The PDK used here is ASAP7 with modified .lib files: the timing, capacitance and power values were changed, while the .lef, .gds and wire RC files are unchanged. All results below are for the modified .lib, and differ from what the original PDK gives.

<file path="src/rtl/half_layer2_sequencer.sv">
// half_layer2_sequencer: control FSM for the half-precision output layer.
// Loads W2/b2 from a 1-cycle-latency parameter memory, streams a captured
// hidden vector into the layer, waits for the softmax vector and scans it
// for the winning class.
// Ports:
//   clk, rstn                      clock, async active-low reset
//   cmd_load, cmd_predict          command pulses (accepted in IDLE only)
//   x_vec                          hidden vector, sampled on accepted predict
//   mem_rd_en, mem_addr, mem_rdata parameter-memory read port
//   load_W2, load_b2               to layer: parameter beat strobes
//   neuron_data_out                to layer: mem_rdata passed straight through
//   layer_in_valid, x_out          to layer: x beat stream
//   layer_out_valid, layer_y       from layer: softmax done pulse and vector
//   busy, weights_loaded           status
//   result_valid, result_class,
//   result_prob, err               result pulse/values, error pulse
module half_layer2_sequencer #(
    parameter int unsigned LAYER2_NEURONS = 10,
    parameter int unsigned OUTPUT_NODES   = 10,
    parameter int unsigned MULTS          = 1,
    parameter int unsigned ADDR_W         = 12,
    parameter int unsigned TIMEOUT        = 4096
) (
    input  logic                               clk,
    input  logic                               rstn,
    input  logic                               cmd_load,
    input  logic                               cmd_predict,
    input  logic [16*LAYER2_NEURONS-1:0]       x_vec,
    output logic                               mem_rd_en,
    output logic [ADDR_W-1:0]                  mem_addr,
    input  logic [16*MULTS-1:0]                mem_rdata,
    output logic                               load_W2,
    output logic                               load_b2,
    output logic                               layer_in_valid,
    output logic [16*MULTS-1:0]                neuron_data_out,
    output logic [16*MULTS-1:0]                x_out,
    input  logic                               layer_out_valid,
    input  logic [16*OUTPUT_NODES-1:0]         layer_y,
    output logic                               busy,
    output logic                               weights_loaded,
    output logic                               result_valid,
    output logic [$clog2(OUTPUT_NODES)-1:0]    result_class,
    output logic [15:0]                        result_prob,
    output logic                               err
);

    localparam int unsigned X_BEATS = LAYER2_NEURONS / MULTS;
    localparam int unsigned W_BEATS = OUTPUT_NODES * X_BEATS;
    localparam int unsigned LANE_W  = 16 * MULTS;
    localparam int unsigned XB_W    = (X_BEATS > 1) ? $clog2(X_BEATS) : 1;
    localparam int unsigned CLS_W   = $clog2(OUTPUT_NODES);
    localparam int unsigned TMO_W   = $clog2(TIMEOUT + 1);

    typedef enum logic [2:0] {
        IDLE, LOAD_W, LOAD_B, LOAD_END, STREAM_X, WAIT_Y, ARGMAX, DONE
    } state_t;

    state_t                       state_q, state_d;
    logic                         mem_rd_en_q, mem_rd_en_d;
    logic [ADDR_W-1:0]            mem_addr_q, mem_addr_d;
    logic                         load_w2_q, load_w2_d;
    logic                         load_b2_q, load_b2_d;
    logic                         layer_in_valid_q, layer_in_valid_d;
    logic [LANE_W-1:0]            x_out_q, x_out_d;
    logic [16*LAYER2_NEURONS-1:0] x_reg_q, x_reg_d;
    logic [XB_W-1:0]              beat_q, beat_d;
    logic [TMO_W-1:0]             tmo_q, tmo_d;
    logic [16*OUTPUT_NODES-1:0]   y_reg_q, y_reg_d;
    logic [CLS_W-1:0]             idx_q, idx_d;
    logic [CLS_W-1:0]             best_idx_q, best_idx_d;
    logic [15:0]                  best_val_q, best_val_d;
    logic                         busy_q, busy_d;
    logic                         weights_loaded_q, weights_loaded_d;
    logic                         result_valid_q, result_valid_d;
    logic [CLS_W-1:0]             result_class_q, result_class_d;
    logic [15:0]                  result_prob_q, result_prob_d;
    logic                         err_q, err_d;
    logic [15:0]                  cand;

    // Ordering on bits[14:0]; NaN loses to everything, strict greater-than keeps ties on the lower index.
    function automatic logic ranks_above(input logic [15:0] a, input logic [15:0] b);
        logic a_nan;
        logic b_nan;
        a_nan = (a[14:10] == 5'h1F) && (a[9:0] != 10'd0);
        b_nan = (b[14:10] == 5'h1F) && (b[9:0] != 10'd0);
        return !a_nan && (b_nan || (a[14:0] > b[14:0]));
    endfunction

    // Next-state and next-output logic.
    always_comb begin
        state_d          = state_q;
        mem_addr_d       = '0;
        x_reg_d          = x_reg_q;
        beat_d           = '0;
        tmo_d            = '0;
        y_reg_d          = y_reg_q;
        idx_d            = '0;
        best_idx_d       = best_idx_q;
        best_val_d       = best_val_q;
        weights_loaded_d = weights_loaded_q;
        result_valid_d   = 1'b0;
        result_class_d   = result_class_q;
        result_prob_d    = result_prob_q;
        err_d            = 1'b0;
        cand             = '0;

        unique case (state_q)
            IDLE: begin
                if (cmd_load) begin
                    state_d          = LOAD_W;
                    weights_loaded_d = 1'b0;
                end else if (cmd_predict) begin
                    if (weights_loaded_q) begin
                        x_reg_d = x_vec;
                        state_d = STREAM_X;
                    end else begin
                        err_d = 1'b1;
                    end
                end
            end
            LOAD_W: begin
                if (mem_addr_q == ADDR_W'(W_BEATS - 1)) begin
                    state_d    = LOAD_B;
                    mem_addr_d = ADDR_W'(W_BEATS);
                end else begin
                    mem_addr_d = mem_addr_q + ADDR_W'(1);
                end
            end
            LOAD_B: begin
                if (mem_addr_q == ADDR_W'(W_BEATS + OUTPUT_NODES - 1)) begin
                    state_d = LOAD_END;
                end else begin
                    mem_addr_d = mem_addr_q + ADDR_W'(1);
                end
            end
            LOAD_END: begin
                weights_loaded_d = 1'b1;
                state_d          = IDLE;
            end
            STREAM_X: begin
                if (beat_q == XB_W'(X_BEATS - 1)) begin
                    state_d = WAIT_Y;
                end else begin
                    beat_d = beat_q + XB_W'(1);
                end
            end
            WAIT_Y: begin
                if (layer_out_valid) begin
                    y_reg_d = layer_y;
                    state_d = ARGMAX;
                end else if (tmo_q == TMO_W'(TIMEOUT - 1)) begin
                    err_d   = 1'b1;
                    state_d = IDLE;
                end else begin
                    tmo_d = tmo_q + TMO_W'(1);
                end
            end
            ARGMAX: begin
                cand = y_reg_q[16*32'(idx_q) +: 16];
                if ((idx_q == '0) || ranks_above(cand, best_val_q)) begin
                    best_idx_d = idx_q;
                    best_val_d = cand;
                end
                if (idx_q == CLS_W'(OUTPUT_NODES - 1)) begin
                    state_d        = DONE;
                    result_valid_d = 1'b1;
                    result_class_d = best_idx_d;
                    result_prob_d  = best_val_d;
                end else begin
                    idx_d = idx_q + CLS_W'(1);
                end
            end
            DONE: begin
                state_d = IDLE;
            end
            default: begin
                state_d = IDLE;
            end
        endcase

        // Read strobe/address and x beat registered with the state they belong to.
        mem_rd_en_d      = (state_d == LOAD_W) || (state_d == LOAD_B);
        // Load strobes trail the read phase by one cycle to line up with mem_rdata.
        load_w2_d        = (state_q == LOAD_W);
        load_b2_d        = (state_q == LOAD_B);
        layer_in_valid_d = (state_d == STREAM_X);
        x_out_d          = layer_in_valid_d ? x_reg_d[LANE_W*32'(beat_d) +: LANE_W] : '0;
        busy_d           = (state_d != IDLE);
    end

    // State and output registers.
    always_ff @(posedge clk or negedge rstn) begin
        if (!rstn) begin
            state_q          <= IDLE;
            mem_rd_en_q      <= 1'b0;
            mem_addr_q       <= '0;
            load_w2_q        <= 1'b0;
            load_b2_q        <= 1'b0;
            layer_in_valid_q <= 1'b0;
            x_out_q          <= '0;
            x_reg_q          <= '0;
            beat_q           <= '0;
            tmo_q            <= '0;
            y_reg_q          <= '0;
            idx_q            <= '0;
            best_idx_q       <= '0;
            best_val_q       <= '0;
            busy_q           <= 1'b0;
            weights_loaded_q <= 1'b0;
            result_valid_q   <= 1'b0;
            result_class_q   <= '0;
            result_prob_q    <= '0;
            err_q            <= 1'b0;
        end else begin
            state_q          <= state_d;
            mem_rd_en_q      <= mem_rd_en_d;
            mem_addr_q       <= mem_addr_d;
            load_w2_q        <= load_w2_d;
            load_b2_q        <= load_b2_d;
            layer_in_valid_q <= layer_in_valid_d;
            x_out_q          <= x_out_d;
            x_reg_q          <= x_reg_d;
            beat_q           <= beat_d;
            tmo_q            <= tmo_d;
            y_reg_q          <= y_reg_d;
            idx_q            <= idx_d;
            best_idx_q       <= best_idx_d;
            best_val_q       <= best_val_d;
            busy_q           <= busy_d;
            weights_loaded_q <= weights_loaded_d;
            result_valid_q   <= result_valid_d;
            result_class_q   <= result_class_d;
            result_prob_q    <= result_prob_d;
            err_q            <= err_d;
        end
    end

    assign mem_rd_en       = mem_rd_en_q;
    assign mem_addr        = mem_addr_q;
    assign load_W2         = load_w2_q;
    assign load_b2         = load_b2_q;
    assign layer_in_valid  = layer_in_valid_q;
    assign neuron_data_out = mem_rdata;
    assign x_out           = x_out_q;
    assign busy            = busy_q;
    assign weights_loaded  = weights_loaded_q;
    assign result_valid    = result_valid_q;
    assign result_class    = result_class_q;
    assign result_prob     = result_prob_q;
    assign err             = err_q;

endmodule
</file>
<file path="config.mk">
export PLATFORM = asap7
export DESIGN_NAME = half_layer2_sequencer
export DESIGN_NICKNAME = d
export VERILOG_FILES = /design/src/rtl/half_layer2_sequencer.sv
export SDC_FILE = /design/constraint.sdc
export NUM_CORES = 1
export LEC_CHECK = 0
export BUFFER_PORTS_ARGS = -buffer_cell BUFx4_ASAP7_75t_R
export CORE_MARGIN = 1
export CORE_UTILIZATION = 25
export CORNER = TC
export DETAILED_ROUTE_END_ITERATION = 12
export PLACE_DENSITY = 0.45
export SKIP_CTS_REPAIR_TIMING = 1
export SYNTH_ARGS = -nofsm -noshare
export SYNTH_HDL_FRONTEND = slang
export SYNTH_SLANG_ARGS = --single-unit
export TC_NLDM_LIB_FILES = /design/modified/asap7sc7p5t_AO_RVT_TT_nldm_211120.lib /design/modified/asap7sc7p5t_INVBUF_RVT_TT_nldm_220122.lib /design/modified/asap7sc7p5t_OA_RVT_TT_nldm_211120.lib /design/modified/asap7sc7p5t_SIMPLE_RVT_TT_nldm_211120.lib /design/modified/asap7sc7p5t_SEQ_RVT_TT_nldm_220123.lib
</file>
<file path="constraint.sdc">
# times in ps, capacitances in fF
create_clock -name clk -period 780 [get_ports clk]
set_input_delay 78 -clock clk [delete_from_list [all_inputs] [get_ports clk]]
set_output_delay 78 -clock clk [all_outputs]
set_load 1 [all_outputs]
</file>
<file path="asap7_excerpts/config.mk">
# Excerpt of asap7/config.mk
# The design's config.mk overrides what is set with ?=.
export DONT_USE_CELLS          = *x1p*_ASAP7* *xp*_ASAP7*
export DONT_USE_CELLS          += SDF* ICG*
export IO_PLACER_H             ?= M4
export IO_PLACER_V             ?= M5
export MIN_ROUTING_LAYER       ?= M2
export MIN_CLK_ROUTING_LAYER   ?= M4
export MAX_ROUTING_LAYER       ?= M7
</file>
<file path="asap7_excerpts/tech.lef">
# Excerpt of asap7/lef/asap7_tech_1x_201209.lef
LAYER M2
  TYPE ROUTING ;
  DIRECTION HORIZONTAL ;
  WIDTH 0.018 ;
  PITCH 0.045 0.036 ;
END M2
LAYER M3
  TYPE ROUTING ;
  DIRECTION VERTICAL ;
  PITCH 0.036 ;
  WIDTH 0.018 ;
END M3
LAYER M4
  TYPE ROUTING ;
  DIRECTION HORIZONTAL ;
  PITCH 0.048 ;
  WIDTH 0.024 ;
END M4
LAYER M5
  TYPE ROUTING ;
  DIRECTION VERTICAL ;
  PITCH 0.048 ;
  WIDTH 0.024 ;
END M5
LAYER M6
  TYPE ROUTING ;
  DIRECTION HORIZONTAL ;
  PITCH 0.064 ;
  WIDTH 0.032 ;
END M6
LAYER M7
  TYPE ROUTING ;
  DIRECTION VERTICAL ;
  PITCH 0.064 ;
  WIDTH 0.032 ;
  TYPE ROUTING ;
  DIRECTION VERTICAL ;
END M7
# Excerpt of asap7/lef/asap7sc7p5t_28_R_1x_220121a.lef
SITE asap7sc7p5t
  CLASS CORE ;
  SIZE 0.054 BY 0.270 ;
END asap7sc7p5t
</file>
<file path="asap7_excerpts/setRC.tcl">
# Excerpt of asap7/setRC.tcl
# kohm/um and fF/um, for estimates until the routed wires are extracted.
set_layer_rc -layer M2 -resistance 4.62311E-02 -capacitance 1.84542E-01
set_layer_rc -layer M3 -resistance 3.63251E-02 -capacitance 1.53955E-01
set_layer_rc -layer M4 -resistance 2.03083E-02 -capacitance 1.89434E-01
set_layer_rc -layer M5 -resistance 1.93005E-02 -capacitance 1.71593E-01
set_layer_rc -layer M6 -resistance 1.18619E-02 -capacitance 1.76146E-01
set_layer_rc -layer M7 -resistance 1.25311E-02 -capacitance 1.47030E-01
set_wire_rc -signal -resistance 3.23151E-02 -capacitance 1.73323E-01
set_wire_rc -clock -resistance 5.13971E-02 -capacitance 1.44549E-01
</file>
<file path="asap7_excerpts/modified/cells.lib">
/* Modified .lib (not the original ASAP7 values) */
/* An excerpt, not the whole library; the values are the modified ones that the flow read. Cells:
   for some kinds of gate, the type with the most instances after synthesis of run 1. Some cells of
   the worst setup path after layout of run 1 are included. Some of that path's arcs have their
   delay table, with only the index points near the path's slews and loads. Of an arc's conditions,
   only those that set its delay on the path are kept. The other tables are samples, cut to their
   first index points. All files have the units and conditions of the first. Other cells, attributes
   and tables are omitted. */
/* /design/modified/asap7sc7p5t_AO_RVT_TT_nldm_211120.lib (modified) */
library (asap7sc7p5t_AO_RVT_TT_nldm_211120) {
  delay_model : table_lookup;
  capacitive_load_unit (1,ff);
  leakage_power_unit : "1pW";
  time_unit : "1ps";
  voltage_unit : "1V";
  nom_voltage : 0.7;
  lu_table_template (delay_template_7x7_x1) {
    variable_1 : input_net_transition;
    variable_2 : total_output_net_capacitance;
  }
  power_lut_template (power_template_7x7_x1) {
    variable_1 : input_transition_time;
    variable_2 : total_output_net_capacitance;
  }
  cell (AO21x1_ASAP7_75t_R) {
    area : 0.08748;
    leakage_power () {
      value : 195.346;
    }
    pin (Y) {
      direction : output;
      function : "(A1 * A2) + (B)";
      internal_power () {
        related_pin : "B";
        when : "(!A1 * !A2)";
        rise_power (power_template_7x7_x1) {
          index_1 ("5, 10");
          index_2 ("0.72, 1.44, 2.88");
          values ( \
            "0.129372, 0.134561, 0.13881", \
            "0.124047, 0.128943, 0.133348" \
          );
        }
      }
    }
    pin (A1) {
      direction : input;
      capacitance : 0.67835;
    }
    pin (A2) {
      direction : input;
      capacitance : 0.695424;
    }
    pin (B) {
      direction : input;
      capacitance : 0.696299;
    }
  }
  cell (AO221x1_ASAP7_75t_R) {
    area : 0.1458;
    pin (Y) {
      direction : output;
      function : "(A1 * A2) + (B1 * B2) + (C)";
      timing () {
        related_pin : "A2";
        timing_sense : positive_unate;
        timing_type : combinational;
        when : "(A1 * B1 * !B2 * !C)";
        cell_fall (delay_template_7x7_x1) {
          index_1 ("10, 20");
          index_2 ("5.76, 11.52, 23.04");
          values ( \
            "49.5757, 68.3457, 105.083", \
            "51.7628, 70.5429, 107.288" \
          );
        }
      }
    }
    pin (A1) {
      direction : input;
      capacitance : 0.57573;
    }
    pin (A2) {
      direction : input;
      capacitance : 0.533879;
    }
    pin (B1) {
      direction : input;
      capacitance : 0.63176;
    }
    pin (B2) {
      direction : input;
      capacitance : 0.591644;
    }
    pin (C) {
      direction : input;
      capacitance : 0.587623;
    }
  }
}
/* /design/modified/asap7sc7p5t_INVBUF_RVT_TT_nldm_220122.lib (modified) */
library (asap7sc7p5t_INVBUF_RVT_TT_nldm_211120) {
  lu_table_template (delay_template_7x7_x1) {
    variable_1 : input_net_transition;
    variable_2 : total_output_net_capacitance;
  }
  cell (BUFx2_ASAP7_75t_R) {
    area : 0.0729;
    leakage_power () {
      value : 166.44;
    }
    pin (Y) {
      direction : output;
      function : "A";
    }
    pin (A) {
      direction : input;
      capacitance : 0.582364;
    }
  }
  cell (BUFx6f_ASAP7_75t_R) {
    area : 0.1458;
    pin (Y) {
      direction : output;
      function : "A";
      timing () {
        related_pin : "A";
        timing_sense : positive_unate;
        timing_type : combinational;
        cell_fall (delay_template_7x7_x1) {
          index_1 ("40, 80");
          index_2 ("46.08, 92.16, 184.32");
          values ( \
            "75.3313, 111.395, 183.139", \
            "88.0171, 123.951, 195.602" \
          );
        }
      }
    }
    pin (A) {
      direction : input;
      capacitance : 1.31113;
    }
  }
  cell (INVx1_ASAP7_75t_R) {
    area : 0.04374;
    leakage_power () {
      value : 57.8094;
    }
    pin (Y) {
      direction : output;
      function : "!A";
      timing () {
        related_pin : "A";
        timing_sense : negative_unate;
        timing_type : combinational;
        cell_rise (delay_template_7x7_x1) {
          index_1 ("5, 10");
          index_2 ("0.72, 1.44, 2.88");
          values ( \
            "8.49579, 12.1047, 19.1579", \
            "10.7002, 14.2876, 21.2949" \
          );
        }
      }
    }
    pin (A) {
      direction : input;
      capacitance : 0.874098;
    }
  }
}
/* /design/modified/asap7sc7p5t_OA_RVT_TT_nldm_211120.lib (modified) */
library (asap7sc7p5t_OA_RVT_TT_nldm_211120) {
  lu_table_template (delay_template_7x7_x1) {
    variable_1 : input_net_transition;
    variable_2 : total_output_net_capacitance;
  }
  cell (OA211x2_ASAP7_75t_R) {
    area : 0.11664;
    pin (Y) {
      direction : output;
      function : "(A1 * B * C) + (A2 * B * C)";
      timing () {
        related_pin : "A2";
        timing_sense : positive_unate;
        timing_type : combinational;
        cell_fall (delay_template_7x7_x1) {
          index_1 ("160, 320");
          index_2 ("1.44, 2.88");
          values ( \
            "80.1532, 85.3492", \
            "105.762, 111.341" \
          );
        }
      }
    }
    pin (A1) {
      direction : input;
      capacitance : 0.702852;
    }
    pin (A2) {
      direction : input;
      capacitance : 0.744348;
    }
    pin (B) {
      direction : input;
      capacitance : 0.567089;
    }
    pin (C) {
      direction : input;
      capacitance : 0.582414;
    }
  }
  cell (OA21x2_ASAP7_75t_R) {
    area : 0.10206;
    leakage_power () {
      value : 231.169;
    }
    pin (Y) {
      direction : output;
      function : "(A1 * B) + (A2 * B)";
    }
    pin (A1) {
      direction : input;
      capacitance : 0.798745;
    }
    pin (A2) {
      direction : input;
      capacitance : 0.842243;
    }
    pin (B) {
      direction : input;
      capacitance : 0.824622;
    }
  }
}
/* /design/modified/asap7sc7p5t_SIMPLE_RVT_TT_nldm_211120.lib (modified) */
library (asap7sc7p5t_SIMPLE_RVT_TT_nldm_211120) {
  lu_table_template (delay_template_7x7_x1) {
    variable_1 : input_net_transition;
    variable_2 : total_output_net_capacitance;
  }
  power_lut_template (power_template_7x7_x1) {
    variable_1 : input_transition_time;
    variable_2 : total_output_net_capacitance;
  }
  cell (AND2x2_ASAP7_75t_R) {
    area : 0.08748;
    leakage_power () {
      value : 226.177;
    }
    pin (Y) {
      direction : output;
      function : "(A * B)";
    }
    pin (A) {
      direction : input;
      capacitance : 0.584824;
    }
    pin (B) {
      direction : input;
      capacitance : 0.63685;
    }
  }
  cell (AND4x1_ASAP7_75t_R) {
    area : 0.10206;
    pin (Y) {
      direction : output;
      function : "(A * B * C * D)";
      timing () {
        related_pin : "B";
        timing_sense : positive_unate;
        timing_type : combinational;
        cell_rise (delay_template_7x7_x1) {
          index_1 ("10, 20, 40");
          index_2 ("0.72, 1.44, 2.88");
          values ( \
            "27.0299, 30.894, 37.3871", \
            "29.0587, 32.9135, 39.3973", \
            "33.1409, 37.0412, 43.4191" \
          );
        }
      }
    }
    pin (A) {
      direction : input;
      capacitance : 0.71949;
    }
    pin (B) {
      direction : input;
      capacitance : 0.66855;
    }
    pin (C) {
      direction : input;
      capacitance : 0.664658;
    }
    pin (D) {
      direction : input;
      capacitance : 0.687013;
    }
  }
  cell (MAJx2_ASAP7_75t_R) {
    area : 0.13122;
    leakage_power () {
      value : 302.827;
    }
    pin (Y) {
      direction : output;
      function : "(A * B) + (A * C) + (B * C)";
      timing () {
        related_pin : "A";
        timing_sense : positive_unate;
        timing_type : combinational;
        cell_rise (delay_template_7x7_x1) {
          index_1 ("5, 10, 20");
          index_2 ("1.44, 2.88");
          values ( \
            "23.551, 27.7301", \
            "25.1542, 29.3249", \
            "28.6696, 32.824" \
          );
        }
      }
    }
    pin (A) {
      direction : input;
      capacitance : 0.747022;
    }
    pin (B) {
      direction : input;
      capacitance : 1.40964;
    }
    pin (C) {
      direction : input;
      capacitance : 1.19876;
    }
  }
  cell (NAND2x1_ASAP7_75t_R) {
    area : 0.08748;
    leakage_power () {
      value : 180.646;
    }
    pin (Y) {
      direction : output;
      function : "(!A) + (!B)";
      timing () {
        related_pin : "A";
        timing_sense : negative_unate;
        timing_type : combinational;
        cell_rise (delay_template_7x7_x1) {
          index_1 ("5, 10, 20");
          index_2 ("0.72, 1.44");
          values ( \
            "11.1035, 14.2752", \
            "12.939, 16.2148", \
            "16.8532, 20.0673" \
          );
        }
      }
      internal_power () {
        related_pin : "B";
        rise_power (power_template_7x7_x1) {
          index_1 ("5, 10, 20");
          index_2 ("0.72, 1.44, 2.88");
          values ( \
            "0.22104, 0.229833, 0.236955", \
            "0.212344, 0.219233, 0.227202", \
            "0.203742, 0.208984, 0.216924" \
          );
        }
      }
    }
    pin (A) {
      direction : input;
      capacitance : 0.970379;
    }
    pin (B) {
      direction : input;
      capacitance : 0.970524;
    }
  }
  cell (NOR2x1_ASAP7_75t_R) {
    area : 0.08748;
    leakage_power () {
      value : 155.919;
    }
    pin (Y) {
      direction : output;
      function : "(!A * !B)";
    }
    pin (A) {
      direction : input;
      capacitance : 1.20163;
    }
    pin (B) {
      direction : input;
      capacitance : 1.22062;
    }
  }
  cell (NOR2x2_ASAP7_75t_R) {
    area : 0.1458;
    pin (Y) {
      direction : output;
      function : "(!A * !B)";
      timing () {
        related_pin : "B";
        timing_sense : negative_unate;
        timing_type : combinational;
        cell_fall (delay_template_7x7_x1) {
          index_1 ("80, 160, 320");
          index_2 ("5.76, 11.52, 23.04, 46.08");
          values ( \
            "36.3423, 50.3539, 72.0324, 110.66", \
            "48.9187, 68.1815, 97.0316, 140.19", \
            "65.8933, 92.4353, 131.153, 190.482" \
          );
        }
      }
    }
    pin (A) {
      direction : input;
      capacitance : 2.31695;
    }
    pin (B) {
      direction : input;
      capacitance : 2.461;
    }
  }
  cell (OR2x2_ASAP7_75t_R) {
    area : 0.08748;
    leakage_power () {
      value : 271.837;
    }
    pin (Y) {
      direction : output;
      function : "(A) + (B)";
      timing () {
        related_pin : "A";
        timing_sense : positive_unate;
        timing_type : combinational;
        cell_rise (delay_template_7x7_x1) {
          index_1 ("5, 10, 20");
          index_2 ("1.44, 2.88, 5.76");
          values ( \
            "15.5128, 18.3414, 23.4015", \
            "16.9919, 19.8339, 24.8963", \
            "19.8153, 22.6206, 27.6809" \
          );
        }
      }
    }
    pin (A) {
      direction : input;
      capacitance : 0.648598;
    }
    pin (B) {
      direction : input;
      capacitance : 0.666578;
    }
  }
  cell (TIEHIx1_ASAP7_75t_R) {
    area : 0.04374;
    leakage_power () {
      value : 0.885601;
    }
    pin (H) {
      direction : output;
      function : "1";
    }
  }
  cell (XNOR2x2_ASAP7_75t_R) {
    area : 0.16038;
    leakage_power () {
      value : 227.076;
    }
    pin (Y) {
      direction : output;
      function : "(A * B) + (!A * !B)";
      timing () {
        related_pin : "A";
        timing_sense : positive_unate;
        timing_type : combinational;
        when : "B";
        cell_rise (delay_template_7x7_x1) {
          index_1 ("5, 10, 20");
          index_2 ("1.44, 2.88, 5.76");
          values ( \
            "19.2159, 22.4589, 28.0281", \
            "20.2291, 23.4716, 29.0419", \
            "22.2018, 25.4336, 30.9832" \
          );
        }
      }
    }
    pin (A) {
      direction : input;
      capacitance : 1.03101;
    }
    pin (B) {
      direction : input;
      capacitance : 0.996769;
    }
  }
}
/* /design/modified/asap7sc7p5t_SEQ_RVT_TT_nldm_220123.lib (modified) */
library (asap7sc7p5t_SEQ_RVT_TT_nldm_220123) {
  lu_table_template (delay_template_7x7) {
    variable_1 : input_net_transition;
    variable_2 : total_output_net_capacitance;
  }
  power_lut_template (passive_power_template_7x1) {
    variable_1 : input_transition_time;
  }
  cell (DFFASRHQNx1_ASAP7_75t_R) {
    area : 0.37908;
    leakage_power () {
      value : 302.983;
    }
    pin (QN) {
      direction : output;
      function : "IQN";
      timing () {
        related_pin : "CLK";
        timing_sense : non_unate;
        timing_type : rising_edge;
        cell_fall (delay_template_7x7) {
          index_1 ("20, 40");
          index_2 ("5.76, 11.52");
          values ( \
            "80.5934, 100.917", \
            "85.9248, 106.263" \
          );
        }
      }
    }
    pin (CLK) {
      direction : input;
      capacitance : 0.661946;
      internal_power () {
        when : "(!D * !RESETN * !SETN * !QN)";
        rise_power (passive_power_template_7x1) {
          index_1 ("5, 10, 20");
          values ( \
            "0.493976, 0.4886, 0.479572" \
          );
        }
      }
    }
    pin (D) {
      direction : input;
      capacitance : 0.803201;
    }
    pin (RESETN) {
      direction : input;
      capacitance : 1.0579;
    }
    pin (SETN) {
      direction : input;
      capacitance : 1.54361;
    }
    ff (IQN,IQNN) {
      clear : "!SETN";
      clocked_on : "CLK";
      next_state : "!D";
      preset : "!RESETN";
    }
  }
}
</file>
The following results are with the modified .lib, not the original.
Word level (Yosys, flattened, before mapping):

Cells that the tools add are included.

* logic and storage cells: 99
* register bits after elaboration: 420
* input port bits: 341
* output and inout port bits: 72

* magnitude comparators: 1
* equality and inequality tests: 18
* shifts and indexed selects: 2
* reductions and logical operators: 17
* add/sub/neg operators: 4
* muxes and demuxes: 37

Operators with widths (number)
* $mux W160: 4
* $shiftx A160 B9 Y16: 2
* $mux W13: 3
* $mux W16: 2
* $mux W3: 9
* $eq A12 B7 Y1 const B: 2
* $mux W12: 2
* $pmux W12 S2: 1
* $pmux W3 S7: 1
* $mux W4: 5
* $reduce_bool A10 Y1: 2
* $eq A3 B3 Y1 const B: 5
* $gt A15 B15 Y1: 1
* $add A13 B1 Y13 const B: 1
* $eq A13 B12 Y1 const B: 1
* $add A12 B1 Y12 const B: 1
* $eq A5 B5 Y1 const B: 2
* $eq A3 B2 Y1 const B: 3
* $add A4 B1 Y4 const B: 2
* $eq A4 B4 Y1 const B: 2
* $mux W1: 8
* $eq A3 B1 Y1 const B: 2
* $reduce_and A2 Y1: 3
* $logic_not A4 Y1: 1
* other kinds (9): 14

Longest topological paths before layout:

Gate-level depths: netlist of run 1.

* depth in word-level cells: 7
* gate-level depth with buffers: 15

Worst setup path after synthesis of run 1:

OpenSTA, ideal clock, no wires.

* path kind: register to register
* from: register idx_q[0]
* to: register result_prob_q[5], in the netlist result_prob[5]
* arrival: 535.3 ps
* clock period less this slack: 556.8 ps
* stages on the path, launching flop included: 14
* library setup time: 21.5 ps
* slack: 223.2 ps
* cell sequence: DFFASRHQNx1 INVx1 BUFx3 OA211x2 OA21x2 AO221x1 XNOR2x2 AND4x1 AND4x1 AO32x1 AO31x2 BUFx3 NOR2x1 OAI22x1

* longest elaborated chain between the ends: 7
* elaborated cells on any way between the ends: 13
* classes of those cells: 1 x order compare; 2 x eq/ne; 1 x shift; 1 x mux; 8 x reduce/logical

RTL lines
* start, declared: RTL line 69 `logic [CLS_W-1:0] idx_q, idx_d;`
* start signal, assigned: RTL line 226 `idx_q <= idx_d;`
* branches (longest 7 deep; another with $gt A15 B15 Y1)
* end signal, assigned: RTL line 233 `result_prob_q <= result_prob_d;`
* end, declared: RTL line 76 `logic [15:0] result_prob_q, result_prob_d;`

Parallel ways; which one is timed is not known.
A chain may end at the register's enable or synchronous reset.

Worst setup path in the final report of run 1:

* from: register idx_q[1]
* to: register best_val_q[12]

* longest elaborated chain between the ends: 7
* elaborated cells on any way between the ends: 11
* classes of those cells: 1 x order compare; 1 x eq/ne; 1 x shift; 1 x mux; 7 x reduce/logical

RTL lines
* branches (longest 6 deep; another with $gt A15 B15 Y1)
* $mux W16 (*): RTL line 160 `if ((idx_q == '0) || ranks_above(cand, best_val_q)) begin`
* end signal, assigned: RTL line 228 `best_val_q <= best_val_d;`
* end, declared: RTL line 71 `logic [15:0] best_val_q, best_val_d;`

Every way passes the cells marked *.

The excerpt's cells in the synthesized netlist of run 1:

Cells by type
* DFFASRHQNx1: number 420, area of all instances 159.214 um^2
* AO21x1: number 296, area of all instances 25.894 um^2
* NAND2x1: number 288, area of all instances 25.194 um^2
* OA21x2: number 207, area of all instances 21.126 um^2
* BUFx2: number 149, area of all instances 10.862 um^2
* NOR2x1: number 146, area of all instances 12.772 um^2
* INVx1: number 138, area of all instances 6.036 um^2
* OA211x2: number 111, area of all instances 12.947 um^2
* AND2x2: number 91, area of all instances 7.961 um^2
* OR2x2: number 60, area of all instances 5.249 um^2
* XNOR2x2: number 11, area of all instances 1.764 um^2
* AND4x1: number 8, area of all instances 0.816 um^2
* BUFx6f: number 7, area of all instances 1.021 um^2
* AO221x1: number 6, area of all instances 0.875 um^2
* MAJx2: number 2, area of all instances 0.262 um^2
* NOR2x2: number 1, area of all instances 0.146 um^2
* TIEHIx1: number 1, area of all instances 0.044 um^2
* types not in the excerpt (19): number 233, area of all instances 25.019 um^2
* total: number 2175, area of all instances 317.202 um^2

Slew, load and delay along the final worst setup path of run 1:

Loads are pin plus wire capacitance. Wire resistance can move a delay away from a plain table lookup.

* path kind: register to register
* clock arrival at the launching flip-flop: 155.9 ps

Arcs
* DFFASRHQNx1: pins CLK -> QN, edge in and out rise -> fall, wire delay to the input 0.0 ps, input transition 27.5 ps, fanout 4, load 6.08 fF, cell delay 83.5 ps
* BUFx6f: pins A -> Y, edge in and out fall -> fall, wire delay to the input 0.4 ps, input transition 56.4 ps, fanout 65, load 63.61 fF, cell delay 64.2 ps
* OA211x2: pins A2 -> Y, edge in and out fall -> fall, wire delay to the input 56.5 ps, input transition 207.1 ps, fanout 1, load 0.83 fF, cell delay 85.4 ps
* AO21x1: pins B -> Y, edge in and out fall -> fall, wire delay to the input 0.1 ps, input transition 21.4 ps, fanout 1, load 0.69 fF, cell delay 24.3 ps
* AO221x1: pins A2 -> Y, edge in and out fall -> fall, wire delay to the input 0.1 ps, input transition 11.6 ps, fanout 6, load 8.86 fF, cell delay 57.7 ps
* AOI221x1: pins B1 -> Y, edge in and out fall -> rise, wire delay to the input 4.1 ps, input transition 71.0 ps, fanout 2, load 2.75 fF, cell delay 39.1 ps
* AND5x1: pins A -> Y, edge in and out rise -> rise, wire delay to the input 0.3 ps, input transition 51.5 ps, fanout 2, load 2.04 fF, cell delay 47.3 ps
* AND4x1: pins B -> Y, edge in and out rise -> rise, wire delay to the input 0.3 ps, input transition 26.0 ps, fanout 2, load 1.27 fF, cell delay 33.2 ps
* AO32x1: pins A2 -> Y, edge in and out rise -> rise, wire delay to the input 0.1 ps, input transition 18.0 ps, fanout 1, load 1.15 fF, cell delay 27.4 ps
* AO31x2: pins B -> Y, edge in and out rise -> rise, wire delay to the input 0.1 ps, input transition 17.4 ps, fanout 26, load 29.28 fF, cell delay 80.4 ps
* NOR2x2: pins B -> Y, edge in and out rise -> fall, wire delay to the input 3.9 ps, input transition 139.8 ps, fanout 16, load 17.47 fF, cell delay 75.6 ps
* OA21x2: pins A2 -> Y, edge in and out fall -> fall, wire delay to the input 5.6 ps, input transition 114.1 ps, fanout 1, load 1.22 fF, cell delay 55.6 ps

* arrival: 901.0 ps
* data required time: 924.7 ps
* slack: 23.6 ps

The following results are with the modified .lib, not the original.
==> impl_metrics.json, run 1 <==
{
  "finalClockSkew_ps": 18.02,
  "p_leak_uw": 0.4343,
  "fp.dieW_um": 37.62,
  "synth_seq_cells": 420,
  "drive_gt1_share_pct": 46.07,
  "gp_congestion": 0.5679,
  "final.setup.tns_ps": 0,
  "fmax_mhz": 1322,
  "synth_flop_cell": "DFFASRHQNx1",
  "detail_route.wl_per_cell_um": 2.584,
  "clockBufferDepth": 3,
  "vias": 26070,
  "drt_iter0_markers": 660,
  "required_ps": 925,
  "core_area_sq_um": 1259,
  "antennaDiodeCount": 0,
  "hp-class": "in2reg",
  "overflow": 0,
  "use_m2_pct": 18.77,
  "min_period_ps": 756.4,
  "power.internal_uw": 3397,
  "synth.distinct_cells": 36,
  "swShare_pct": 27.06,
  "first_global_vias": 20910,
  "grt_pass1_wl_mm": 13.88,
  "grt_max_degree": 79,
  "grt.m4_usage_pct": 2.444,
  "power_frac_clock_pct": 15.2,
  "yosys.area.top_type": "DFFASRHQNx1",
  "cp_max_fo": 65,
  "rsz0062_at_grt": "no",
  "tightest_slew_ps": 255.7,
  "m3_usage_pct": 15.93,
  "combinationalPowerShare_pct": 42.0,
  "num_rows": 131,
  "pwr-share-seq_pct": 42.8,
  "drc": 0,
  "p_per_area_nw_per_um2": 10670,
  "cp_slowest_cell": "OA211x2",
  "syn_inst": 2175,
  "synthArstFlopShare_pct": 100.0,
  "avgSynthCellArea_sq_um": 0.1458,
  "setup_viol": 0,
  "nNetsFinal": 3868,
  "ys_top_cells_by_area": "DFFASRHQNx1, AO21x1, NAND2x1, OA21x2, OA211x2",
  "worst-path-buf-inv": 1,
  "fin_hold_ws_ps": -31.03,
  "status": "complete, but fails checks",
  "maxCapViolCount": 0,
  "fp.dieH_um": 37.62,
  "hold_viol": 24,
  "grtUsageTotal_pct": 7.961,
  "syn_to_final_growth_pct": 37.61,
  "cts_tree": "done",
  "busiest_layer": "M2",
  "crit_family": "compound AO/OA/AOI/OAI gates",
  "path_cells": "BUFx6f > OA211x2 > AO21x1 > AO221x1 > AOI221x1 > AND5x1 > AND4x1 > AO32x1 > AO31x2 > NOR2x2 > OA21x2",
  "relSlewSlack_pct": 20.09,
  "synthesis.area_sq_um": 317.2,
  "finalCritPeriodShare_pct": 96.97,
  "ys_warn_count": 1,
  "violations": "negative hold slack",
  "power_uw": 4658,
  "path_clk_slew_ps": 28,
  "port-buffer-count": 380,
  "cts_buffers": 29,
  "cts_max_level": 1,
  "crit_path_start_kind": "register",
  "arrival_ps": 901,
  "io_pins": 413,
  "setup.worst_path.end_class": "register",
  "first_pass_iters": 4,
  "ir_worst_vdd_v": 0.002844,
  "switching_power_uw": 1260,
  "start_util_pct": 25.20,
  "cpPeakStageDelay_ps": 85,
  "drtAntennaViolNets": 0,
  "avgViaCountPerCell": 6.729,
  "path_class": "reg2reg",
  "synth_top_area_share_pct": 50.19,
  "cts_root_buf": "BUFx8",
  "dpl.hpwl_mm": 7.181,
  "drv_slew": 0,
  "die_area_sq_um": 1415,
  "synth-seq-area-share_pct": 50.19,
  "wl_mm": 10.01,
  "nFillCells": 6131,
  "cts.sinks": 420,
  "clock_latency_ps": 159
}
## final cells by class
| type | instances | area, sq um | share of cell area [%] |
|---|---|---|---|
| flip-flops and latches | 420 | 159.2 | 36.48 |
| multi-input cells | 1443 | 138.6 | 31.74 |
| repair buffers | 1074 | 92.23 | 21.13 |
| tie cells | 420 | 18.37 | 4.209 |
| clock buffers | 45 | 11.43 | 2.619 |
| well taps | 328 | 9.564 | 2.191 |
| inverters | 139 | 6.197 | 1.420 |
| clock inverters | 6 | 0.9331 | 0.2138 |
## cells by family after synthesis
family,synth area share (%)
adder cells (fa/ha/maj),0.08274
XOR/XNOR,0.6573
AO/OA/AOI/OAI,22.47
other,0.01379
buffers and inverters,6.113
flip-flops,50.19
AND/OR/NAND/NOR,20.47
## per-stage QoR
| step | instances | area [sq um] | setup WS, ps | hold slack (ps) | util (%) |
|---|---|---|---|---|---|
| after CTS | 3226 | 388.5 | 56.01 | -80.70 | 30.86 |
| after floorplan | 2594 | 335.5 | 223.2 | 58.11 | - |
| final | 3875 | 436.5 | 23.63 | -31.03 | 34.68 |
| after global routing | 3875 | 436.5 | 21.62 | -40.41 | 34.68 |
| after global placement | 3175 | 376.1 | 76.14 | 62.33 | 29.88 |
| after detailed placement | 3175 | 376.1 | 67.69 | 62.61 | 29.88 |
## tightest hold or removal path, delay by kind of cell
family,cells,cell delay (ps)
AOI/OAI and AO/OA,1,17
buffers and inverters,1,31
and+or+nand+nor,1,16
## routing by layer
layer	up-vias	part of all wire [%]	wire length [um]
M2	14860	40	4033
M1	9607	-	-
M5	8	3.1	308
M7	-	0	0
M3	1333	49	4915
M6	0	0.010	1
M4	268	7.5	754
## registers in the layout, summed over array words and instances (netlist names), 4 cells and up
register      cells
beat_q            4
best_idx_q        4
best_val_q       16
idx_q             4
mem_addr         12
result_class      4
result_prob      16
tmo_q            13
x_out            16
x_reg_q         160
y_reg_q         160
## final timing paths
kind | startpoint | end | slack (ps) | cells past startpoint
min reg2reg | result_prob[2] | result_prob[2] | 61 | 1
min | layer_y[52] | y_reg_q[52] | -31 | 3
min in group asynchronous | rstn | y_reg_q[59] | 8 | 4
max in group asynchronous | rstn | x_reg_q[8] | 404 | 7
max | idx_q[1] | best_val_q[12] | 24 | 11
max reg2reg | idx_q[1] | best_val_q[12] | 24 | 11
## cells in the mapped netlist, drive strengths merged (2+ instances only)
master     instances
MAJ                2
AO21             296
AO32               6
AOI21              8
AO33              16
OR3               47
AND4               8
OA21             207
OA211            111
OR4               11
INV              139
AOI221             2
AO31               2
AOI211             3
OR5                2
DFFASRHQN        420
AO22               6
OAI21             13
NOR3               4
AND2              91
NAND2            288
XNOR2             11
AND5               4
NOR2             147
AO221              6
AND3              71
OR2               60
XOR2               2
BUF              172
OAI22             18
## power by group through the flow
stage | combinational (uW) | clock (uW) | sequential [uW]
floorplan | 1590 | 0 | 1990
CTS | 1840 | 722 | 2000
finish | 1950 | 710 | 1990
global route | 2030 | 744 | 2010
global placement | 1830 | 0 | 2040
detailed placement | 1840 | 0 | 2030
## placed cells by master (no fill, tap or decap), drive strengths merged, types with 11 or more instances in the layout
cell type  netlist  layout
AND2            91      91
AND3            71      71
AO21           296     296
AO33            16      16
BUF            172    1119
DFFASRHQN      420     420
INV            139     143
NAND2          288     288
NOR2           147     147
OA21           207     207
OA211          111     111
OAI21           13      13
OAI22           18      18
OR2             60      60
OR3             47      47
OR4             11      11
TIEHI            1     420
XNOR2           11      11
No activity file was read; power rests on OpenSTA's default activity.
==> run 2: changes to the inputs <==
- BUFFER_PORTS_ARGS: -buffer_cell BUFx4_ASAP7_75t_R -> unset
- DONT_BUFFER_PORTS: unset -> 1
- PLACE_DENSITY: 0.45 -> 0.42
The following results are with the modified .lib, not the original.
==> impl_metrics.json, run 2 (same netlist as run 1, synthesis figures left out) <==
{
  "swShare_pct": 26.89,
  "vias": 24100,
  "drt_iter0_markers": 584,
  "first_pass_iters": 4,
  "dpl.hpwl_mm": 6.854,
  "fp.dieW_um": 37.62,
  "crit_path_start_kind": "register",
  "detail_route.wl_per_cell_um": 2.843,
  "io_pins": 413,
  "r2r-end": "x_out[4]",
  "setup.worst_path.end_class": "register",
  "violations": "negative hold slack, max-slew violations",
  "drv_slew": 46,
  "power_frac_clock_pct": 15.1,
  "grt_pass1_wl_mm": 13.24,
  "cts.sinks": 420,
  "grtUsageTotal_pct": 7.659,
  "wl_mm": 9.688,
  "cts_max_level": 1,
  "hp-class": "in2reg",
  "final_common_cell": "BUFx2",
  "nNetsFinal": 3399,
  "antennaDiodeCount": 0,
  "cts_tree": "done",
  "drive_gt1_share_pct": 37.89,
  "r2r_cells": 12,
  "required_ps": 921,
  "finalClockSkew_ps": 18.89,
  "dp.cells": 2785,
  "ir_worst_vdd_v": 0.002967,
  "fmax_mhz": 1359,
  "syn_to_final_growth_pct": 23.74,
  "wl_m2_mm": 3.717,
  "gp_congestion": 0.5619,
  "startpoint": "state_q[2]",
  "dr_wl_m4_um": 900,
  "combinationalPowerShare_pct": 43.1,
  "p_leak_uw": 0.3740,
  "power.internal_uw": 3502,
  "reg.largest.list": "x_reg_q x160, y_reg_q x160",
  "relSlewSlack_pct": -22.32,
  "tightest_slew_ps": 391.4,
  "fp.dieH_um": 37.62,
  "path_clk_slew_ps": 28,
  "crit_path_end": "x_out[4]",
  "min_period_ps": 735.8,
  "path_class": "reg2reg",
  "regToRegSetupSlack_ps": 44,
  "overflow": 0,
  "final_cell_mix": "BUFx2, DFFASRHQNx1, TIEHIx1, AO21x1, NAND2x1",
  "worstReg2RegStart": "state_q[2]",
  "first_global_vias": 19230,
  "rsz0062_at_grt": "no",
  "cp_max_fo": 91,
  "hold_viol": 329,
  "setup_viol": 0,
  "die_area_sq_um": 1415,
  "clock_latency_ps": 161,
  "arrival_ps": 876,
  "switching_power_uw": 1288,
  "avgViaCountPerCell": 7.072,
  "pwr-share-seq_pct": 41.7,
  "maxCapViolCount": 0,
  "finalCritPeriodShare_pct": 94.34,
  "fin_hold_ws_ps": -72.38,
  "cts_buffers": 28,
  "num_rows": 131,
  "cts_root_buf": "BUFx8",
  "status": "complete, but fails checks",
  "port-buffer-count": 0,
  "drtAntennaViolNets": 0,
  "grt_max_degree": 125,
  "start_util_pct": 25.20,
  "clockBufferDepth": 3,
  "core_area_sq_um": 1259,
  "hold_depth": 1,
  "p_per_area_nw_per_um2": 12200,
  "final_cells": 3408,
  "final.setup.tns_ps": 0,
  "drc": 0,
  "dr_wl_m3_mm": 4.548
}
[run 2: cell count changes in the layout (fill, tap and decap cells not counted), sizes merged]
cell	change
INV	+6
CKINVDC	-2
BUF	-471
[run 2: worst min-delay path by stage]
stage          slack (ps)        from            to
2_1_floorplan          58        rstn     beat_q[0]
3_3_place_gp           61        rstn   y_reg_q[55]
3_5_place_dp           61        rstn   y_reg_q[55]
4_1_cts              -121        rstn   y_reg_q[27]
5_1_grt               -83  x_vec[123]  x_reg_q[123]
6_report              -72  x_vec[123]  x_reg_q[123]
[run 2: power by group through the flow]
stage                     combinational (uW)  clock, uW  sequential [uW]
after floorplan                         1590          0             1990
after global placement                  1740          0             2040
after CTS                               1750        736             2000
after global routing                    2150        756             2010
after detailed placement                1750          0             2040
final                                   2070        725             2000
[run 2: cell type report]
class                           instances  area, sq um
Tie cell                              420        18.37
Tap cell                              328        9.564
Clock inverter                         10       0.7290
Multi-Input combinational cell       1443        138.6
Clock buffer                           42        11.63
Timing Repair Buffer                  606        48.25
Sequential cell                       420        159.2
Inverter                              139        6.197
Fill cell                            5994        866.2
[run 2: critical path: stages (launching register included)]
cell	delay [ps]
DFFASRHQNx1	92
INVx1	49
OR4x1	44
OR2x2	44
BUFx24	66
BUFx24	66
BUFx3	112
NAND2x1	29
OA21x2	30
BUFx2	30
AO21x1	20
AO21x1	20
AND2x2	19
[run 2: through the flow]
step	hold WS, ps	power [uW]	area [sq um]	setup WS (ps)	util (%)
2_1_floorplan	58.11	3587	335.5	223.2	-
3_3_place_gp	60.51	3781	337.6	115.0	26.82
3_5_place_dp	61.03	3784	337.6	105.4	26.82
4_1_cts	-121.2	4489	349.9	97.54	27.80
5_1_grt	-83.28	4918	392.5	26.13	31.18
6_report	-72.38	4790	392.5	44.18	31.18
[run 2: layer usage]
metal  share of wire (%)  global-route usage (%)  vias to the layer above
M1                     -                       -                     8671
M4                   9.3                   3.811                      309
M7                 0.052                       0                        -
M3                    47                   13.95                     1352
M2                    38                   16.53                    13760
M5                   5.3                   3.742                        8
M6                     0                 0.01299                        2
==> run 3: changes to the inputs <==
- PLACE_DENSITY: 0.42 -> 0.43
- clock period: 780 -> 615 ps (I/O delays scaled with it)
The following results are with the modified .lib, not the original.
==> impl_metrics.json, run 3 (same netlist as run 1, synthesis figures left out) <==
{
  "core_area_sq_um": 1259,
  "hp-start": "layer_y[117]",
  "grtUsageTotal_pct": 7.704,
  "drv_slew": 0,
  "startpoint": "idx_q[1]",
  "start_util_pct": 25.20,
  "path_clk_slew_ps": 33,
  "port-buffer-count": 0,
  "die_area_sq_um": 1415,
  "maxCapViolCount": 0,
  "drc": 0,
  "grt_pass1_wl_mm": 13.30,
  "worstReg2RegStart": "idx_q[1]",
  "syn_to_final_growth_pct": 25.29,
  "fp.dieW_um": 37.62,
  "cts_max_level": 1,
  "num_rows": 131,
  "gp_congestion": 0.5647,
  "utilization_pct": 31.57,
  "detail_route.wl_per_cell_um": 2.835,
  "cts_buffers": 28,
  "final_cell_mix": "BUFx2, DFFASRHQNx1, TIEHIx1, AO21x1, NAND2x1",
  "overflow": 0,
  "fp.dieH_um": 37.62,
  "finalCritPeriodShare_pct": 98.23,
  "setup_viol": 0,
  "drtAntennaViolNets": 0,
  "swShare_pct": 27.04,
  "arrival_ps": 735,
  "avgViaCountPerCell": 7.056,
  "nNetsFinal": 3460,
  "rsz0062_at_grt": "no",
  "dp.cells": 2826,
  "p_per_area_nw_per_um2": 15310,
  "power.internal_uw": 4438,
  "status": "complete, but fails checks",
  "first_pass_iters": 4,
  "wl_mm": 9.819,
  "relSlewSlack_pct": 11.25,
  "p_leak_uw": 0.3869,
  "fin_hold_ws_ps": -86.57,
  "power_frac_clock_pct": 14.2,
  "min_period_ps": 604.1,
  "vias": 24440,
  "tightest_slew_ps": 284.0,
  "path_class": "reg2reg",
  "crit_path_start_kind": "register",
  "power_uw": 6083,
  "required_ps": 746,
  "combinationalPowerShare_pct": 44.2,
  "switching_power_uw": 1645,
  "drt_iter0_markers": 491,
  "cts.sinks": 420,
  "final_common_cell": "BUFx2",
  "cts_root_buf": "BUFx8",
  "finalClockSkew_ps": 17.58,
  "first_global_vias": 19290,
  "cp_max_fo": 12,
  "pwr-share-seq_pct": 41.6,
  "ir_worst_vdd_v": 0.003258,
  "hold_viol": 412,
  "fmax_mhz": 1655,
  "final_cells": 3464,
  "antennaDiodeCount": 0,
  "cts_tree": "done",
  "io_pins": 413,
  "dpl.hpwl_mm": 6.958,
  "clock_latency_ps": 161,
  "clockBufferDepth": 3,
  "setup.worst_path.end_class": "register",
  "drive_gt1_share_pct": 39.22,
  "violations": "negative hold slack",
  "grt_max_degree": 83,
  "reg.largest.list": "x_reg_q x160, y_reg_q x160",
  "hp-class": "in2reg"
}
==> run 3: changes by cell type in the layout (fill, tap and decap cells not counted), sizes merged <==
cell and delta:
INV -6, CKINVDC +1, AO31 +1, NOR2 +1, BUF +59
==> run 3: path summary, 6_finish.rpt <==
kind | slack [ps] | endpoint | cells past startpoint
worst max-delay path | 11 | best_idx_q[1] | 14
worst min-delay path | -87 | y_reg_q[117] | 2
worst max register to register | 11 | best_idx_q[1] | 14
worst min register to register | 61 | result_prob[2] | 1
max in group asynchronous | 470 | x_reg_q[66] | 2
min in group asynchronous | -80 | y_reg_q[25] | 1
==> run 3: area by class of cell <==
cell class | instances | area (sq um)
Tap cell | 328 | 9.564
Clock buffer | 42 | 10.70
Tie cell | 420 | 18.37
Clock inverter | 5 | 0.6124
Timing Repair Buffer | 665 | 53.58
Inverter | 139 | 6.255
Sequential cell | 420 | 159.2
Multi-Input combinational cell | 1445 | 139.1
Fill cell | 5970 | 861.3
==> run 3: critical path: stages (launching register included) <==
cell,delay (ps)
DFFASRHQNx1,76
BUFx6f,48
BUFx12f,36
BUFx12f,33
NAND2x1,16
AO33x2,43
OA211x2,38
OR4x1,18
AND4x1,38
AND4x2,44
AO32x1,33
AO31x2,53
BUFx6f,45
OR2x2,22
AO22x1,23
==> run 3: metrics by stage <==
stage | setup WS (ps) | instance area [sq um] | setup TNS [ps]
detailed placement | 7.693 | 341.4 | 0
global placement | 12.30 | 341.4 | 0
CTS | -0.8357 | 352.7 | -1.204
floorplan | 58.15 | 335.5 | 0
global route | 1.851 | 397.4 | 0
finish | 10.88 | 397.4 | 0
==> run 3: layer usage <==
metal	vias up	wire, um	share of wire [%]	track usage [%]
M7	-	0	0	0
M6	0	3	0.031	0.04763
M5	20	482	4.9	3.045
M4	297	893	9.1	3.432
M3	1401	4600	47	14.44
M2	13930	3840	39	17.14
M1	8792	-	-	-
==> run 3: power by group through the flow <==
stage | Combinational [uW] | Clock (uW) | Sequential (uW)
after floorplan | 2020 | 0 | 2530
after global placement | 2260 | 0 | 2580
after detailed placement | 2260 | 0 | 2580
after CTS | 2270 | 876 | 2530
after global routing | 2790 | 899 | 2550
final | 2690 | 861 | 2530
